### config.mk
export PLATFORM = asap7
export DESIGN_NAME = drive_sequencer
export DESIGN_NICKNAME = d
export VERILOG_FILES = /design/src/rtl/drive_sequencer.sv
export SDC_FILE = /design/constraint.sdc
export NUM_CORES = 1
export LEC_CHECK = 0
export BUFFER_PORTS_ARGS = -buffer_cell BUFx4_ASAP7_75t_R
export CORE_MARGIN = 0.75
export CORE_UTILIZATION = 40
export CORNER = BC
export DETAILED_ROUTE_END_ITERATION = 8
export SLEW_MARGIN = 25
export SYNTH_ARGS = -nofsm -noshare
export SYNTH_HDL_FRONTEND = slang
export SYNTH_SLANG_ARGS = --single-unit
### constraint.sdc
# times in ps, capacitances in fF
create_clock -name clk_125mhz -period 275 [get_ports clk_125mhz]
set_clock_uncertainty 5 [all_clocks]
set_input_delay 0 -clock clk_125mhz [delete_from_list [all_inputs] [get_ports clk_125mhz]]
set_output_delay 0 -clock clk_125mhz [all_outputs]
set_load 10 [all_outputs]
### src/rtl/drive_sequencer.sv
// Direction sequencer for the dual motor driver: arbitrates manual/autonomous commands, inserts
// dead-time between opposing directions, generates the ACC/DEC duty and runs a command watchdog.
// Define SOFT_START_EN for a ramped duty on ACC/DEC; otherwise duty jumps straight to full scale.
module drive_sequencer #(
    parameter int unsigned DEADTIME_CYC = 125000,
    parameter int unsigned TIMEOUT_CYC  = 12500000,
    parameter int unsigned RAMP_DIV     = 125000,
    parameter int unsigned DUTY_W       = 8,
    parameter int unsigned DUTY_MIN     = 64
) (
    input  logic              clk_125mhz,
    input  logic              reset,
    input  logic              man_valid,
    input  logic [6:0]        man_cmd,
    input  logic              auto_valid,
    input  logic [6:0]        auto_cmd,
    output logic [6:0]        direction,
    output logic [DUTY_W-1:0] duty,
    output logic              man_ack,
    output logic              auto_ack,
    output logic              dead_active,
    output logic              timeout
);

    localparam logic [6:0] DIR_FWD  = 7'b0000001;
    localparam logic [6:0] DIR_IDLE = 7'b0000010;
    localparam logic [6:0] DIR_BWD  = 7'b0000100;
    localparam logic [6:0] DIR_LEFT = 7'b0001000;
    localparam logic [6:0] DIR_RGT  = 7'b0010000;
    localparam logic [6:0] DIR_ACC  = 7'b0100000;
    localparam logic [6:0] DIR_DEC  = 7'b1000000;

    localparam int unsigned DEAD_W = $clog2(DEADTIME_CYC + 1);
    localparam int unsigned WDOG_W = $clog2(TIMEOUT_CYC + 1);

    localparam logic [DEAD_W-1:0] DEAD_LAST = DEAD_W'(DEADTIME_CYC - 1);
    localparam logic [WDOG_W-1:0] WDOG_LAST = WDOG_W'(TIMEOUT_CYC - 1);
    localparam logic [DUTY_W-1:0] DUTY_MAX  = '1;

`ifdef SOFT_START_EN
    localparam int unsigned       RAMP_W     = $clog2(RAMP_DIV + 1);
    localparam logic [RAMP_W-1:0] RAMP_LAST  = RAMP_W'(RAMP_DIV - 1);
    localparam logic [DUTY_W-1:0] DUTY_START = DUTY_W'(DUTY_MIN);
`else
    localparam logic [DUTY_W-1:0] DUTY_START = DUTY_MAX;
`endif

    typedef enum logic [1:0] {StStop, StDrive, StDead} state_e;

    state_e              state_q;
    logic [6:0]          cur_q;
    logic [6:0]          pend_q;
    logic [DEAD_W-1:0]   dead_cnt_q;
    logic [WDOG_W-1:0]   wdog_q;

    logic [6:0]          cmd_sel;
    logic [6:0]          cmd_norm;
    logic                can_accept;
    logic                take_man;
    logic                take_auto;
    logic                take;
    logic [DUTY_W-1:0]   duty_step;

    function automatic logic is_ramp(input logic [6:0] d);
        return (d == DIR_ACC) || (d == DIR_DEC);
    endfunction

    // Anything that is not a legal one-hot code collapses to IDLE.
    always_comb begin
        cmd_sel = man_valid ? man_cmd : auto_cmd;
        case (cmd_sel)
            DIR_FWD, DIR_IDLE, DIR_BWD, DIR_LEFT, DIR_RGT, DIR_ACC, DIR_DEC: cmd_norm = cmd_sel;
            default:                                                         cmd_norm = DIR_IDLE;
        endcase
    end

    // Blocking on the previous ack gives sources one cycle to drop valid.
    assign can_accept = (state_q != StDead) && !man_ack && !auto_ack;
    assign take_man   = can_accept && man_valid;
    assign take_auto  = can_accept && !man_valid && auto_valid;
    assign take       = take_man || take_auto;

`ifdef SOFT_START_EN
    logic [RAMP_W-1:0] ramp_cnt_q;
    logic [RAMP_W-1:0] ramp_cnt_d;

    always_comb begin
        ramp_cnt_d = ramp_cnt_q;
        duty_step  = duty;
        if (is_ramp(cur_q)) begin
            if (ramp_cnt_q == RAMP_LAST) begin
                ramp_cnt_d = '0;
                if (duty != DUTY_MAX) begin
                    duty_step = duty + 1'b1;
                end
            end else begin
                ramp_cnt_d = ramp_cnt_q + 1'b1;
            end
        end
    end

    // Held at zero outside DRIVE, so every entry into ACC/DEC starts a fresh prescaler period.
    always_ff @(posedge clk_125mhz or posedge reset) begin
        if (reset) begin
            ramp_cnt_q <= '0;
        end else if (state_q != StDrive) begin
            ramp_cnt_q <= '0;
        end else begin
            ramp_cnt_q <= ramp_cnt_d;
        end
    end
`else
    logic unused_ramp_cfg;
    assign unused_ramp_cfg = ^{RAMP_DIV, DUTY_MIN};
    assign duty_step       = duty;
`endif

    always_ff @(posedge clk_125mhz or posedge reset) begin
        if (reset) begin
            state_q     <= StStop;
            cur_q       <= DIR_IDLE;
            pend_q      <= DIR_IDLE;
            dead_cnt_q  <= '0;
            wdog_q      <= '0;
            direction   <= DIR_IDLE;
            duty        <= '0;
            man_ack     <= 1'b0;
            auto_ack    <= 1'b0;
            dead_active <= 1'b0;
            timeout     <= 1'b0;
        end else begin
            man_ack  <= take_man;
            auto_ack <= take_auto;
            if (take) begin
                timeout <= 1'b0;
            end
            unique case (state_q)
                StStop: begin
                    wdog_q <= '0;
                    if (take && cmd_norm != DIR_IDLE) begin
                        state_q   <= StDrive;
                        cur_q     <= cmd_norm;
                        direction <= cmd_norm;
                        duty      <= is_ramp(cmd_norm) ? DUTY_START : '0;
                    end
                end
                StDrive: begin
                    if (take) begin
                        wdog_q <= '0;
                        if (cmd_norm == cur_q) begin
                            duty <= duty_step;
                        end else if (cmd_norm == DIR_IDLE) begin
                            state_q   <= StStop;
                            cur_q     <= DIR_IDLE;
                            direction <= DIR_IDLE;
                            duty      <= '0;
                        end else begin
                            state_q     <= StDead;
                            pend_q      <= cmd_norm;
                            cur_q       <= DIR_IDLE;
                            direction   <= DIR_IDLE;
                            duty        <= '0;
                            dead_cnt_q  <= '0;
                            dead_active <= 1'b1;
                        end
                    end else if (wdog_q == WDOG_LAST) begin
                        state_q   <= StStop;
                        cur_q     <= DIR_IDLE;
                        direction <= DIR_IDLE;
                        duty      <= '0;
                        wdog_q    <= '0;
                        timeout   <= 1'b1;
                    end else begin
                        wdog_q <= wdog_q + 1'b1;
                        duty   <= duty_step;
                    end
                end
                StDead: begin
                    wdog_q <= '0;
                    if (dead_cnt_q == DEAD_LAST) begin
                        state_q     <= StDrive;
                        cur_q       <= pend_q;
                        direction   <= pend_q;
                        duty        <= is_ramp(pend_q) ? DUTY_START : '0;
                        dead_cnt_q  <= '0;
                        dead_active <= 1'b0;
                    end else begin
                        dead_cnt_q <= dead_cnt_q + 1'b1;
                    end
                end
                default: begin
                    state_q <= StStop;
                end
            endcase
        end
    end

endmodule

### asap7_excerpts/config.mk
# From asap7/config.mk (excerpt)
# The design's config.mk overrides what is set with ?=.
export DONT_USE_CELLS          = *x1p*_ASAP7* *xp*_ASAP7*
export DONT_USE_CELLS          += SDF* ICG*
export IO_PLACER_H             ?= M4
export IO_PLACER_V             ?= M5
export PLACE_DENSITY ?= 0.60
export MIN_ROUTING_LAYER       ?= M2
export MIN_CLK_ROUTING_LAYER   ?= M4
export MAX_ROUTING_LAYER       ?= M7
### asap7_excerpts/tech.lef
# From asap7/lef/asap7_tech_1x_201209.lef (excerpt)
LAYER M1
  TYPE ROUTING ;
  DIRECTION VERTICAL ;
  PITCH 0.036 ;
  WIDTH 0.018 ;
END M1
LAYER M2
  TYPE ROUTING ;
  DIRECTION HORIZONTAL ;
  WIDTH 0.018 ;
  PITCH 0.045 0.036 ;
END M2
LAYER M3
  TYPE ROUTING ;
  DIRECTION VERTICAL ;
  PITCH 0.036 ;
  WIDTH 0.018 ;
END M3
LAYER M4
  TYPE ROUTING ;
  DIRECTION HORIZONTAL ;
  PITCH 0.048 ;
  WIDTH 0.024 ;
END M4
LAYER M5
  TYPE ROUTING ;
  DIRECTION VERTICAL ;
  PITCH 0.048 ;
  WIDTH 0.024 ;
END M5
LAYER M6
  TYPE ROUTING ;
  DIRECTION HORIZONTAL ;
  PITCH 0.064 ;
  WIDTH 0.032 ;
END M6
LAYER M7
  TYPE ROUTING ;
  DIRECTION VERTICAL ;
  PITCH 0.064 ;
  WIDTH 0.032 ;
  TYPE ROUTING ;
  DIRECTION VERTICAL ;
END M7
# From asap7/lef/asap7sc7p5t_28_R_1x_220121a.lef (excerpt)
SITE asap7sc7p5t
  CLASS CORE ;
  SIZE 0.054 BY 0.270 ;
END asap7sc7p5t
### asap7_excerpts/setRC.tcl
# From asap7/setRC.tcl (excerpt)
# kohm/um and fF/um, for estimates until the routed wires are extracted.
set_layer_rc -layer M2 -resistance 4.62311E-02 -capacitance 1.84542E-01
set_layer_rc -layer M3 -resistance 3.63251E-02 -capacitance 1.53955E-01
set_layer_rc -layer M4 -resistance 2.03083E-02 -capacitance 1.89434E-01
set_layer_rc -layer M5 -resistance 1.93005E-02 -capacitance 1.71593E-01
set_layer_rc -layer M6 -resistance 1.18619E-02 -capacitance 1.76146E-01
set_layer_rc -layer M7 -resistance 1.25311E-02 -capacitance 1.47030E-01
set_wire_rc -signal -resistance 3.23151E-02 -capacitance 1.73323E-01
set_wire_rc -clock -resistance 5.13971E-02 -capacitance 1.44549E-01
### asap7_excerpts/cells.lib
/* Parts of the Liberty data used for synthesis and timing (excerpt, values as in the source). It
   holds, for a selection of cell families, the type with the most total area after synthesis of run
   1. It also covers part of the worst setup path after layout of run 1. Delay tables are given for
   some arcs of that path, cut to the rows and columns near its slews and loads. Of an arc's
   conditions, only those that set its delay on the path are kept. Units and nominal conditions, the
   same in each file, are given once. Other cells, attributes and tables are omitted. */
/* asap7/lib/NLDM/asap7sc7p5t_AO_RVT_FF_nldm_211120.lib.gz */
library (asap7sc7p5t_AO_RVT_FF_nldm_211120) {
  delay_model : table_lookup;
  capacitive_load_unit (1,ff);
  leakage_power_unit : "1pW";
  time_unit : "1ps";
  voltage_unit : "1V";
  input_threshold_pct_fall : 50;
  input_threshold_pct_rise : 50;
  nom_temperature : 0;
  nom_voltage : 0.77;
  output_threshold_pct_fall : 50;
  output_threshold_pct_rise : 50;
  slew_lower_threshold_pct_fall : 10;
  slew_lower_threshold_pct_rise : 10;
  slew_upper_threshold_pct_fall : 90;
  slew_upper_threshold_pct_rise : 90;
  operating_conditions (PVT_0P77V_0C) {
    process : 1;
    temperature : 0;
    voltage : 0.77;
  }
  lu_table_template (delay_template_7x7_x1) {
    variable_1 : input_net_transition;
    variable_2 : total_output_net_capacitance;
  }
  cell (AO21x1_ASAP7_75t_R) {
    area : 0.08748;
    leakage_power () {
      value : 82.0151;
    }
    pin (Y) {
      direction : output;
      function : "(A1 * A2) + (B)";
    }
    pin (A1) {
      direction : input;
      capacitance : 0.620008;
    }
    pin (A2) {
      direction : input;
      capacitance : 0.634173;
    }
    pin (B) {
      direction : input;
      capacitance : 0.634463;
    }
  }
  cell (AOI22x1_ASAP7_75t_R) {
    area : 0.1458;
    pin (Y) {
      direction : output;
      function : "(!A1 * !B1) + (!A1 * !B2) + (!A2 * !B1) + (!A2 * !B2)";
      timing () {
        related_pin : "B1";
        timing_sense : negative_unate;
        timing_type : combinational;
        when : "(!A1 * A2 * B2)";
        cell_rise (delay_template_7x7_x1) {
          index_1 ("10, 20, 40");
          index_2 ("0.72, 1.44");
          values ( \
            "10.5773, 12.4419", \
            "12.6833, 14.7445", \
            "15.7451, 18.2002" \
          );
        }
      }
    }
    pin (A1) {
      direction : input;
      capacitance : 1.19891;
    }
    pin (A2) {
      direction : input;
      capacitance : 1.33496;
    }
    pin (B1) {
      direction : input;
      capacitance : 1.10319;
    }
    pin (B2) {
      direction : input;
      capacitance : 1.24856;
    }
  }
}
/* asap7/lib/NLDM/asap7sc7p5t_INVBUF_RVT_FF_nldm_220122.lib.gz */
library (asap7sc7p5t_INVBUF_RVT_FF_nldm_211120) {
  lu_table_template (delay_template_7x7_x1) {
    variable_1 : input_net_transition;
    variable_2 : total_output_net_capacitance;
  }
  cell (BUFx3_ASAP7_75t_R) {
    area : 0.08748;
    pin (Y) {
      direction : output;
      function : "A";
      timing () {
        related_pin : "A";
        timing_sense : positive_unate;
        timing_type : combinational;
        cell_fall (delay_template_7x7_x1) {
          index_1 ("10, 20, 40");
          index_2 ("2.88, 5.76");
          values ( \
            "15.4008, 18.1104", \
            "18.4813, 21.196", \
            "23.1935, 26.0286" \
          );
        }
      }
    }
    pin (A) {
      direction : input;
      capacitance : 0.693513;
    }
  }
  cell (INVx1_ASAP7_75t_R) {
    area : 0.04374;
    leakage_power () {
      value : 32.6162;
    }
    pin (Y) {
      direction : output;
      function : "!A";
    }
    pin (A) {
      direction : input;
      capacitance : 0.683716;
    }
  }
}
/* asap7/lib/NLDM/asap7sc7p5t_OA_RVT_FF_nldm_211120.lib.gz */
library (asap7sc7p5t_OA_RVT_FF_nldm_211120) {
  cell (OAI21x1_ASAP7_75t_R) {
    area : 0.11664;
    leakage_power () {
      value : 91.5746;
    }
    pin (Y) {
      direction : output;
      function : "(!A1 * !A2) + (!B)";
    }
    pin (A1) {
      direction : input;
      capacitance : 1.23921;
    }
    pin (A2) {
      direction : input;
      capacitance : 1.07892;
    }
    pin (B) {
      direction : input;
      capacitance : 1.37889;
    }
  }
}
/* asap7/lib/NLDM/asap7sc7p5t_SIMPLE_RVT_FF_nldm_211120.lib.gz */
library (asap7sc7p5t_SIMPLE_RVT_FF_nldm_250407) {
  lu_table_template (delay_template_7x7) {
    variable_1 : input_net_transition;
    variable_2 : total_output_net_capacitance;
  }
  cell (OR2x6_ASAP7_75t_R) {
    area : 0.17496;
    pin (Y) {
      direction : output;
      function : "(A) + (B)";
      timing () {
        related_pin : "B";
        timing_sense : positive_unate;
        timing_type : combinational;
        cell_fall (delay_template_7x7) {
          index_1 ("5, 10");
          index_2 ("2.88, 5.76");
          values ( \
            "18.3755, 20.3946", \
            "19.5842, 21.6025" \
          );
        }
      }
    }
    pin (A) {
      direction : input;
      capacitance : 1.11296;
    }
    pin (B) {
      direction : input;
      capacitance : 1.10821;
    }
  }
  cell (OR4x1_ASAP7_75t_R) {
    area : 0.10206;
    cell_leakage_power : 68.2901;
    leakage_power () {
      value : 68.2901;
    }
    pin (Y) {
      direction : output;
      function : "(A) + (B) + (C) + (D)";
    }
    pin (A) {
      direction : input;
      capacitance : 0.65693;
    }
    pin (B) {
      direction : input;
      capacitance : 0.613645;
    }
    pin (C) {
      direction : input;
      capacitance : 0.612334;
    }
    pin (D) {
      direction : input;
      capacitance : 0.630443;
    }
  }
  cell (OR4x2_ASAP7_75t_R) {
    area : 0.11664;
    pin (Y) {
      direction : output;
      function : "(A) + (B) + (C) + (D)";
      timing () {
        related_pin : "B";
        timing_sense : positive_unate;
        timing_type : combinational;
        cell_fall (delay_template_7x7) {
          index_1 ("10, 20");
          index_2 ("1.44, 2.88");
          values ( \
            "30.8259, 34.1029", \
            "32.9434, 36.2135" \
          );
        }
      }
    }
    pin (A) {
      direction : input;
      capacitance : 0.656953;
    }
    pin (B) {
      direction : input;
      capacitance : 0.61397;
    }
    pin (C) {
      direction : input;
      capacitance : 0.611683;
    }
    pin (D) {
      direction : input;
      capacitance : 0.629715;
    }
  }
}
/* asap7/lib/NLDM/asap7sc7p5t_SEQ_RVT_FF_nldm_220123.lib */
library (asap7sc7p5t_SEQ_RVT_FF_nldm_220123) {
  lu_table_template (delay_template_7x7) {
    variable_1 : input_net_transition;
    variable_2 : total_output_net_capacitance;
  }
  cell (DFFASRHQNx1_ASAP7_75t_R) {
    area : 0.37908;
    leakage_power () {
      value : 190.671;
    }
    pin (QN) {
      direction : output;
      function : "IQN";
      timing () {
        related_pin : "CLK";
        timing_sense : non_unate;
        timing_type : rising_edge;
        cell_fall (delay_template_7x7) {
          index_1 ("5, 10, 20, 40");
          index_2 ("1.44, 2.88");
          values ( \
            "40.4407, 46.7566", \
            "41.9779, 48.2945", \
            "44.7739, 51.0991", \
            "48.9207, 55.2367" \
          );
        }
      }
    }
    pin (CLK) {
      direction : input;
      capacitance : 0.503152;
    }
    pin (D) {
      direction : input;
      capacitance : 0.623429;
    }
    pin (RESETN) {
      direction : input;
      capacitance : 0.802909;
    }
    pin (SETN) {
      direction : input;
      capacitance : 1.16446;
    }
    ff (IQN,IQNN) {
      clear : "!SETN";
      clocked_on : "CLK";
      next_state : "!D";
      preset : "!RESETN";
    }
  }
}
Cells and area after synthesis of run 1, for the excerpt's cell types
{"lib_cell": "DFFASRHQNx1", "n": 62, "area_um2": 23.503}
{"lib_cell": "AO21x1", "n": 36, "area_um2": 3.149}
{"lib_cell": "OR4x1", "n": 27, "area_um2": 2.756}
{"lib_cell": "OAI21x1", "n": 23, "area_um2": 2.683}
{"lib_cell": "INVx1", "n": 61, "area_um2": 2.668}
{"lib_cell": "AOI22x1", "n": 4, "area_um2": 0.583}
{"lib_cell": "BUFx3", "n": 4, "area_um2": 0.350}
{"lib_cell": "OR4x2", "n": 1, "area_um2": 0.117}
{"lib_cell": "other types (32)", "n": 271, "area_um2": 27.892}
{"lib_cell": "total", "n": 489, "area_um2": 63.700}

Slew, load and delay along the final worst setup path of run 1
Extracted parasitics: loads include the wires, and delays are computed at the effective capacitance, not at the whole load.
{"block": "layout_path_start", "kind": "flip-flop to flip-flop", "launch_clock_arrival_ps": 47.4}
{"lib_cell": "DFFASRHQNx1", "arc": "CLK->QN", "edge_in_out": "rise->fall", "input_wire_delay_ps": 0.0, "input_slew_ps": 17.4, "fanout": 2, "output_load_fF": 1.56, "cell_delay_ps": 44.5}
{"lib_cell": "OR3x2", "arc": "B->Y", "edge_in_out": "fall->fall", "input_wire_delay_ps": 0.1, "input_slew_ps": 19.8, "fanout": 2, "output_load_fF": 1.65, "cell_delay_ps": 27.5}
{"lib_cell": "OR5x1", "arc": "B->Y", "edge_in_out": "fall->fall", "input_wire_delay_ps": 0.2, "input_slew_ps": 10.7, "fanout": 2, "output_load_fF": 1.46, "cell_delay_ps": 31.9}
{"lib_cell": "OR2x2", "arc": "A->Y", "edge_in_out": "fall->fall", "input_wire_delay_ps": 0.1, "input_slew_ps": 15.5, "fanout": 5, "output_load_fF": 3.59, "cell_delay_ps": 22.3}
{"lib_cell": "OR4x2", "arc": "B->Y", "edge_in_out": "fall->fall", "input_wire_delay_ps": 0.4, "input_slew_ps": 14.3, "fanout": 2, "output_load_fF": 1.61, "cell_delay_ps": 32.1}
{"lib_cell": "BUFx3", "arc": "A->Y", "edge_in_out": "fall->fall", "input_wire_delay_ps": 0.1, "input_slew_ps": 12.6, "fanout": 3, "output_load_fF": 3.20, "cell_delay_ps": 16.4}
{"lib_cell": "OR2x6", "arc": "B->Y", "edge_in_out": "fall->fall", "input_wire_delay_ps": 0.3, "input_slew_ps": 9.0, "fanout": 5, "output_load_fF": 4.32, "cell_delay_ps": 20.1}
{"lib_cell": "OR3x1", "arc": "C->Y", "edge_in_out": "fall->fall", "input_wire_delay_ps": 0.8, "input_slew_ps": 11.0, "fanout": 1, "output_load_fF": 0.70, "cell_delay_ps": 20.7}
{"lib_cell": "OR3x1", "arc": "A->Y", "edge_in_out": "fall->fall", "input_wire_delay_ps": 0.1, "input_slew_ps": 9.1, "fanout": 1, "output_load_fF": 1.22, "cell_delay_ps": 20.7}
{"lib_cell": "AOI22x1", "arc": "B1->Y", "edge_in_out": "fall->rise", "input_wire_delay_ps": 0.1, "input_slew_ps": 12.1, "fanout": 1, "output_load_fF": 0.89, "cell_delay_ps": 11.5}
{"block": "layout_path_end", "arrival_ps": 297.5, "required_time_ps": 303.7, "path_slack_ps": 6.2}

==> impl_metrics.json, run 1 <==
{
  "fill_cells": 848,
  "drt_iter0_drc": 59,
  "path_class": "reg2reg",
  "drive_above_1_share": 0.311,
  "viasPerCell": 7.00,
  "switching_power_w": 0.000458,
  "power_frac_seq": 0.264,
  "root_buffer": "BUFx4",
  "drcViolationCount": 0,
  "setup_viol": 0,
  "row_count": 46,
  "grt_usage": 0.0872,
  "clk_path_buf_depth": 2,
  "coreArea_um2": 156,
  "clock-sinks": 62,
  "htreeDepth": 3,
  "maxCapViolations": 0,
  "period_share": 0.977,
  "finalNetCount": 633,
  "drtPass1Iterations": 4,
  "numCtsBuffers": 9,
  "slew_headroom": 0.590,
  "io_pins": 37,
  "synth_cell_type_count": 40,
  "internal_power_w": 0.000588,
  "die_area_um2": 199,
  "wl_m2_um": 562,
  "max_freq_mhz": 3720,
  "yosysWarnings": 1,
  "wl_um": 1360,
  "stdcell_count": 712,
  "worstPathMaxFanout": 5,
  "cts_tree": "built",
  "endpoint_kind": "register",
  "power_frac_clock": 0.276,
  "wl_per_cell_um": 1.91,
  "port_buffers": 36,
  "diodes": 0,
  "ir_drop_mv": 3.23,
  "ys_ff_latch": 62,
  "worst_pin_slew_ps": 131,
  "first_global_vias": 4585,
  "rsz0062_at_grt": "false",
  "via_count": 4987,
  "clkLatencyLatePin_ps": 48,
  "crit_slowest_cell": "DFFASRHQNx1",
  "syn_inst": 489,
  "cp-start-kind": "register",
  "slowest_delay_ps": 45,
  "ctsResizeCount": 0,
  "dp_cells": 686,
  "grt.overflow.total": 0,
  "grt_pass1_wl_um": 2190,
  "crit_top_cell": "OR3x1",
  "ant_nets": 0,
  "globalplace.congestion": 0.560,
  "fin_tns_setup_ps": 0,
  "area_growth_pct": 20.3,
  "post-route-util": 0.490,
  "power.density_mw_per_mm2": 13600,
  "power_leakage_nw": 44.0,
  "yosysSeqAreaShare": 0.369,
  "cp_cell_sequence": "OR3x2, OR5x1, OR2x2, OR4x2, BUFx3, OR2x6, OR3x1, OR3x1, AOI22x1",
  "combPwrFrac": 0.460,
  "cts.clk_slew.worst_paths_ps": 18,
  "critPathRequiredTime_ps": 304,
  "die_h_um": 14.1,
  "hold_viol_final": 0,
  "grt_max_degree": 37,
  "postSynthAreaPerCell_um2": 0.130,
  "fin_crit_ps": 269,
  "finalMaxSlewViolations": 0,
  "arrival_ps": 298,
  "syn_area_um2": 63.7,
  "hold_class": "in2reg",
  "status": "finished clean",
  "wl_m4_um": 105,
  "initial_utilization": 0.408,
  "hpwl_um": 991,
  "m3WireLength_um": 668,
  "die_w_um": 14.1,
  "switching_share": 0.438
}
## Yosys cell counts, drive strengths merged
cell	instances	area, um2
DFFASRHQN	62	23.5
INV	61	2.67
AO21	36	3.15
BUF	32	2.46
OR3	31	2.86
AND2	29	2.60
OR4	28	2.87
NAND2	27	2.48
AND3	23	2.01
OAI21	23	2.68
OA21	20	2.04
NOR2	18	1.57
OR2	16	1.43
AO32	14	1.63
AND4	12	1.22
AOI21	10	1.17
XNOR2	8	1.28
NOR3	7	1.12
OR5	6	0.700
AO221	5	0.729
AOI22	4	0.583
AO211	2	0.467
AO31	2	0.467
AOI211	2	0.350
OA211	2	0.233
OA31	2	0.437
OAI22	2	0.292
AND5	1	0.117
AOI221	1	0.204
NAND3	1	0.160
TIEHI	1	0.0437
XOR2	1	0.160
## layout by cell type, fill, tap and decap left out, drive strengths merged, types with 2 or more instances in the layout
cell / synthesis / final
AO32: 14 / 14
AOI21: 10 / 10
AND4: 12 / 12
OAI22: 2 / 2
OAI21: 23 / 23
BUF: 32 / 98
AND2: 29 / 29
AOI211: 2 / 2
NOR3: 7 / 7
OA21: 20 / 20
AO221: 5 / 5
OA31: 2 / 2
OA211: 2 / 2
AO21: 36 / 36
AOI22: 4 / 4
OR5: 6 / 6
NAND2: 27 / 27
DFFASRHQN: 62 / 62
AO211: 2 / 2
NOR2: 18 / 18
AND3: 23 / 23
XNOR2: 8 / 8
OR2: 16 / 16
INV: 61 / 65
TIEHI: 1 / 62
OR3: 31 / 31
OR4: 28 / 28
AO31: 2 / 2
## final timing paths
check | from | slack, ps | endpoint | cells past startpoint
worst min register to register | cur_q[6]$_DFFE_PP0P_ | 34 | cur_q[6]$_DFFE_PP0P_ | 1
worst max register to register | dead_cnt_q[0]$_DFFE_PP0P_ | 6 | dead_cnt_q[14]$_DFFE_PP0P_ | 9
worst max-delay path | dead_cnt_q[0]$_DFFE_PP0P_ | 6 | dead_cnt_q[14]$_DFFE_PP0P_ | 9
max in group asynchronous | reset | 195 | wdog_q[2]$_DFFE_PP0P_ | 5
worst min-delay path | man_cmd[1] | 2 | cur_q[0]$_DFFE_PP0P_ | 6
min in group asynchronous | reset | 3 | dead_cnt_q[9]$_DFFE_PP0P_ | 4
## sequential cells by signal, indices dropped and copies added, names as in the netlist
name         cells
dead_active      1
pend_q           7
cur_q            7
auto_ack         1
timeout          1
state_q          2
dead_cnt_q      17
wdog_q          24
man_ack          1
duty             1
## power groups by stage
stage	sequential, W	clock [W]	combinational [W]
finish	0.000276	0.000289	0.000481
global route	0.000277	0.000304	0.000499
CTS	0.000276	0.000292	0.000481
detailed placement	0.000282	0	0.000477
global placement	0.000283	0	0.000472
floorplan	0.000289	0	0.000379
## layout make-up
class / instances / area, um2 / share of cell area
clock buffer: 12 / 1.56 / 0.0204
clock inverter: 4 / 0.321 / 0.00418
inverter: 61 / 2.68 / 0.0350
multi-input combinational: 333 / 35.1 / 0.458
sequential: 62 / 23.5 / 0.307
tap: 92 / 2.68 / 0.0350
tie: 62 / 2.71 / 0.0354
timing repair buffer: 86 / 8.09 / 0.106
## routing by layer
layer	global-route usage	up-vias	share of wire
M1	-	1910	-
M2	0.208	2816	0.41
M7	0	-	0
M6	0	0	0
M4	0.0238	21	0.077
M3	0.172	240	0.49
M5	0.0221	0	0.015
## worst max-delay path, delay by kind of cell, from the launching register on
family                 cells  cell delay, ps
DFF                        1              45
and+or+nand+nor            7             175
buffers and inverters      1              16
AOI/OAI and AO/OA          1              11
## cells by family (layout without fill, tap and decap cells)
family | after synthesis | in the layout | share of synthesized area
simple gates | 199 | 199 | 0.301
compound gates | 125 | 125 | 0.227
buf+inv | 93 | 163 | 0.0806
flops | 62 | 62 | 0.369
xor+xnor | 9 | 9 | 0.0227
other cells | 1 | 62 | 0.000687
## stage by stage
| step | hold WS, ps | power (W) | setup WS (ps) | instance area (um2) |
|---|---|---|---|---|
| 2_1_floorplan | -5.55 | 0.000668 | -24.1 | 66.4 |
| 3_3_place_gp | 14.0 | 0.000755 | 1.89 | 74.0 |
| 3_5_place_dp | 14.3 | 0.000759 | -1.12 | 74.0 |
| 4_1_cts | 0.984 | 0.00105 | 0.672 | 76.6 |
| 5_1_grt | 0.227 | 0.00108 | 0.601 | 76.6 |
| 6_report | 1.50 | 0.00105 | 6.20 | 76.6 |
## what timing repair did
action,in CTS,in global routing
hold buffers,9,0
endpoints found under the setup margin,0,2
setup buffers,0,1
hold endpoints to repair,39,0
Power figures use the tool's default switching activity.
==> run 2: changes to the inputs <==
==> constraint.sdc (replaced) <==
# times in ps, capacitances in fF
create_clock -name clk_125mhz -period 318 [get_ports clk_125mhz]
set_clock_uncertainty 5 [all_clocks]
set_input_delay 15.9 -clock clk_125mhz [delete_from_list [all_inputs] [get_ports clk_125mhz]]
set_output_delay 15.9 -clock clk_125mhz [all_outputs]
set_load 10 [all_outputs]
==> run 2 against run 1 <==
  * Count of clock-buffer cells in the layout up 2
  * Die area did not move
  * Power is 16% lower
==> impl_metrics.json, run 2 (synthesis results as in run 1) <==
{
  "die_h_um": 14.1,
  "first_global_vias": 4367,
  "power_leakage_nw": 40.0,
  "fin_crit_ps": 296,
  "combPwrFrac": 0.455,
  "ant_nets": 0,
  "initial_utilization": 0.408,
  "power_frac_clock": 0.272,
  "power_frac_seq": 0.273,
  "port_buffers": 36,
  "viasPerCell": 6.96,
  "drive_above_1_share": 0.277,
  "finalNetCount": 605,
  "wl_um": 1330,
  "endpoint_kind": "register",
  "worst_pin_slew_ps": 103,
  "root_buffer": "BUFx4",
  "grt_usage": 0.0861,
  "drcViolationCount": 0,
  "numCtsBuffers": 9,
  "finalMaxSlewViolations": 0,
  "globalplace.congestion": 0.536,
  "switching_share": 0.441,
  "arrival_ps": 335,
  "coreArea_um2": 156,
  "reg_top3": "wdog_q: 24 flops, dead_cnt_q: 17 flops",
  "drtPass1Iterations": 4,
  "diodes": 0,
  "path_class": "reg2reg",
  "clkLatencyLatePin_ps": 48,
  "internal_power_w": 0.000491,
  "clk_path_buf_depth": 2,
  "grt_max_degree": 34,
  "die_w_um": 14.1,
  "fin_tns_setup_ps": 0,
  "ir_drop_mv": 2.72,
  "hold_viol_final": 0,
  "switching_power_w": 0.000388,
  "slew_headroom": 0.678,
  "wl_per_cell_um": 1.94,
  "final_cell_mix": "62 x DFFASRHQNx1, 62 x TIEHIx1, 60 x INVx1, 45 x BUFx4, 36 x AO21x1",
  "power.density_mw_per_mm2": 11900,
  "critPathRequiredTime_ps": 357,
  "worstPathMaxFanout": 5,
  "grt_pass1_wl_um": 2160,
  "area_growth_pct": 16.0,
  "cts_tree": "built",
  "rsz0062_at_grt": "false",
  "drt_iter0_drc": 94,
  "largest_register_ffs": 24,
  "clock-sinks": 62,
  "period_share": 0.930,
  "grt.overflow.total": 0,
  "fill_cells": 822,
  "setup_viol": 0,
  "htreeDepth": 3,
  "cts.clk_slew.worst_paths_ps": 17,
  "top_register": "wdog_q",
  "cp-start-kind": "register",
  "post-route-util": 0.473,
  "die_area_um2": 199,
  "status": "finished clean",
  "max_freq_mhz": 3380,
  "ctsResizeCount": 0,
  "row_count": 46,
  "via_count": 4760,
  "hold_slack_ps": 5.24,
  "io_pins": 37,
  "hpwl_um": 967,
  "hold_class": "in2reg",
  "maxCapViolations": 0
}
run 2: through the flow:
step / instance area, um2 / setup WS [ps] / total power (W) / instances
after floorplan: 66.4 / 15.6 / 0.000578 / 550
after global placement: 71.9 / 27.9 / 0.000639 / 664
after detailed placement: 71.9 / 24.5 / 0.000643 / 664
after CTS: 73.9 / 24.4 / 0.000881 / 684
after global routing: 73.9 / 17.0 / 0.000909 / 684
final: 73.9 / 22.2 / 0.000879 / 684
run 2: final cells by class:
cell class              instances  area [um2]  area share
flip-flops and latches         62        23.5       0.318
clock buffers                  14        1.60      0.0217
multi-input cells             333        35.0       0.474
well taps                      92        2.68      0.0363
clock inverters                 2       0.160     0.00217
tie cells                      62        2.71      0.0367
repair buffers                 58        5.54      0.0750
inverters                      61        2.68      0.0363
run 2: critical path, stage by stage (launching register included):
cell and delay, ps:
DFFASRHQNx1 48, OR3x2 28, OR5x1 39, OR2x2 24, OR4x2 37, OR5x1 44
OA21x2 22, OR4x1 28, AND2x4 15
run 2: power groups by stage:
stage / registers, W / clock network (W) / logic [W]
after floorplan: 0.000250 / 0 / 0.000327
after global placement: 0.000246 / 0 / 0.000393
after detailed placement: 0.000246 / 0 / 0.000398
after CTS: 0.000240 / 0.000242 / 0.000399
after global routing: 0.000242 / 0.000252 / 0.000416
final: 0.000240 / 0.000239 / 0.000400
run 2: worst paths after layout:
path	depth (start not counted)	end	slack [ps]	start
worst min-delay path	4	auto_ack$_DFF_PP0_	5	auto_valid
min in group asynchronous	4	dead_cnt_q[5]$_DFFE_PP0P_	12	reset
worst max register to register	8	dead_cnt_q[16]$_DFFE_PP0P_	22	dead_cnt_q[2]$_DFFE_PP0P_
max in group asynchronous	5	wdog_q[3]$_DFFE_PP0P_	213	reset
worst max-delay path	8	dead_cnt_q[16]$_DFFE_PP0P_	22	dead_cnt_q[2]$_DFFE_PP0P_
worst min register to register	1	cur_q[6]$_DFFE_PP0P_	35	cur_q[6]$_DFFE_PP0P_
run 2: routing by layer:
metal	wire (um)	global-route usage
M2	546	0.214
M6	0	0
M3	646	0.164
M4	117	0.0219
M5	19	0.0217
M7	0	0
run 2: timing repair:
action	in CTS	in global routing
setup buffers	0	0
hold buffers	4	0
hold endpoints to repair	28	0
==> run 3: changes to the inputs <==
- ABC_AREA: not set -> 1
==> run 3 against run 2 <==
  * The run now ends with hold timing unresolved
  * Critical path depth rose by 3
  * Count of clock-buffer cells in the layout fell by 1
  * Via count fell by 4.4%
  * Non-clock buffer count fell by 8
  * Largest power group unchanged
  * Highest routed layer unchanged
==> impl_metrics.json, run 3 <==
{
  "status": "finished with violations",
  "violations": "hold timing",
  "drtPass1Iterations": 4,
  "power_leakage_nw": 39.4,
  "row_count": 47,
  "die_w_um": 14.3,
  "drt_iter0_drc": 55,
  "numCtsBuffers": 9,
  "area_growth_pct": 15.7,
  "setup_viol": 0,
  "cts_tree": "built",
  "switching_power_w": 0.000426,
  "largest_register_ffs": 24,
  "seqCellArea_um2": 23.5,
  "cp-start-kind": "register",
  "hold_viol_final": 1,
  "coreArea_um2": 162,
  "via_count": 4552,
  "diodes": 0,
  "wl_per_cell_um": 1.65,
  "path_class": "reg2reg",
  "wl_m4_um": 65,
  "fin_crit_ps": 297,
  "power_frac_seq": 0.342,
  "fin_tns_setup_ps": 0,
  "finalMaxSlewViolations": 0,
  "final_cell_mix": "87 x INVx1, 71 x NAND2x1, 62 x DFFASRHQNx1, 62 x TIEHIx1, 53 x NOR2x1",
  "ctsResizeCount": 0,
  "r2r_slack_ps": 21,
  "clock-sinks": 62,
  "hold_class": "in2async",
  "die_area_um2": 206,
  "critPathRequiredTime_ps": 346,
  "wl_um": 1170,
  "ys_ff_latch": 62,
  "post-place-ws_ps": 13.0,
  "ir_drop_mv": 2.74,
  "synth_common_cells": "88 x INVx1, 71 x NAND2x1, 62 x DFFASRHQNx1",
  "cts.clk_slew.worst_paths_ps": 17,
  "finalNetCount": 633,
  "synth-main-ff-cell": "DFFASRHQNx1",
  "first_global_vias": 4223,
  "drcViolationCount": 0,
  "root_buffer": "BUFx4",
  "drive_above_1_share": 0.199,
  "worst_pin_slew_ps": 148,
  "period_share": 0.933,
  "die_h_um": 14.3,
  "clkLatencyLatePin_ps": 47,
  "endpoint_kind": "register",
  "post-route-util": 0.470,
  "power.density_mw_per_mm2": 12700,
  "fill_cells": 867,
  "fin_ws_ps": 21.3,
  "grt_pass1_wl_um": 1960,
  "grt_max_degree": 43,
  "power_frac_clock": 0.249,
  "ant_nets": 0,
  "maxCapViolations": 0,
  "io_pins": 37,
  "reg_top3": "wdog_q: 24 flops, dead_cnt_q: 17 flops",
  "synth_cell_type_count": 30,
  "synthTopCellsByArea": "DFFASRHQNx1 36%, NAND2x1 9.4%, NOR2x1 7.0%, OAI21x1 6.5%, INVx1 5.8%",
  "switching_share": 0.437,
  "m3WireLength_um": 605,
  "yosysTopAreaCellShare": 0.356,
  "max_freq_mhz": 3370,
  "yosysTopAreaCell": "DFFASRHQNx1",
  "postSynthAreaPerCell_um2": 0.129,
  "worstPathMaxFanout": 7,
  "globalplace.congestion": 0.555,
  "cts_setup_buffers": 0,
  "combPwrFrac": 0.409,
  "viasPerCell": 6.38,
  "top_register": "wdog_q",
  "grt.overflow.total": 0,
  "yosysSeqAreaShare": 0.356,
  "clk_path_buf_depth": 2,
  "initial_utilization": 0.406,
  "htreeDepth": 3,
  "internal_power_w": 0.000547,
  "async_flop_share": 1.00,
  "rsz0062_at_grt": "false",
  "syn_inst": 510,
  "hpwl_um": 902,
  "syn_area_um2": 65.9,
  "yosysWarnings": 1,
  "wl_m2_um": 475,
  "multi_input_area_um2": 36.7,
  "port_buffers": 36,
  "post-synth-top-count-cell": "INVx1",
  "arrival_ps": 325,
  "grt_usage": 0.0736,
  "hold_slack_ps": -0.356,
  "final_common_cell": "INVx1",
  "slew_headroom": 0.538
}
==> run 3: worst paths after layout <==
| kind | startpoint | to | depth (start not counted) |
|---|---|---|---|
| hold reg to reg | dead_cnt_q[2]$_DFFE_PP0P_ | dead_cnt_q[2]$_DFFE_PP0P_ | 1 |
| min in group clk_125mhz | man_valid | man_ack$_DFF_PP0_ | 4 |
| setup / recovery | wdog_q[0]$_DFFE_PP0P_ | wdog_q[13]$_DFFE_PP0P_ | 11 |
| hold / removal | reset | wdog_q[13]$_DFFE_PP0P_ | 2 |
| max in group asynchronous | reset | dead_cnt_q[1]$_DFFE_PP0P_ | 3 |
| setup reg to reg | wdog_q[0]$_DFFE_PP0P_ | wdog_q[13]$_DFFE_PP0P_ | 11 |
==> run 3: routing by layer <==
metal  up-vias  share of wire  global-route usage
M3         151           0.52               0.151
M7           -              0                   0
M5           0          0.023              0.0216
M4          29          0.055              0.0214
M6           0              0                   0
M1        1803              -                   -
M2        2569           0.40               0.165
==> run 3: logic make-up (layout without fill, tap and decap cells) <==
kind of cell              count (synthesis)  in the layout  share of synthesized area
AOI/OAI and AO/OA                       116            116                      0.199
xor gates and xnor gates                 14             14                     0.0341
and+or+nand+nor                         211            211                      0.322
other                                     1             62                   0.000663
buffers and inverters                   106            154                     0.0869
DFF                                      62             62                      0.356
==> run 3: final cells by class <==
type | count | share of cell area
Tie cell | 62 | 0.0355
Clock inverter | 2 | 0.00210
Clock buffer | 13 | 0.0214
Multi-Input combinational cell | 341 | 0.480
Tap cell | 94 | 0.0359
Sequential cell | 62 | 0.308
Inverter | 89 | 0.0514
Timing Repair Buffer | 50 | 0.0652
==> run 3: timing repair <==
action                                  4_1_cts  5_1_grt
endpoints found under the hold margin         2        0
hold buffers                                  3        0
endpoints found under the setup margin        0        0
==> run 3: stage by stage <==
stage | cell area, um2 | instances | power [W]
floorplan | 68.6 | 571 | 0.000675
global placement | 74.3 | 695 | 0.000732
detailed placement | 74.3 | 695 | 0.000736
CTS | 76.3 | 713 | 0.000978
global route | 76.3 | 713 | 0.00101
finish | 76.3 | 713 | 0.000973
==> run 3: power by group through the flow <==
stage          Combinational (W)  Sequential, W  Clock (W)
6_report                0.000398       0.000332   0.000242
5_1_grt                 0.000416       0.000337   0.000256
4_1_cts                 0.000400       0.000333   0.000246
3_5_place_dp            0.000398       0.000338          0
3_3_place_gp            0.000395       0.000337          0
2_1_floorplan           0.000344       0.000331          0
==> run 3: worst max-delay path: stages (launching register included) <==
cell and delay (ps):
DFFASRHQNx1 56, NOR2x1 19, AND3x1 30, AND3x1 28
AND3x1 24, NAND2x1 13, NOR2x1 29, NAND2x1 14
INVx1 20, NAND2x1 12, XOR2x2 22, OAI21x1 8
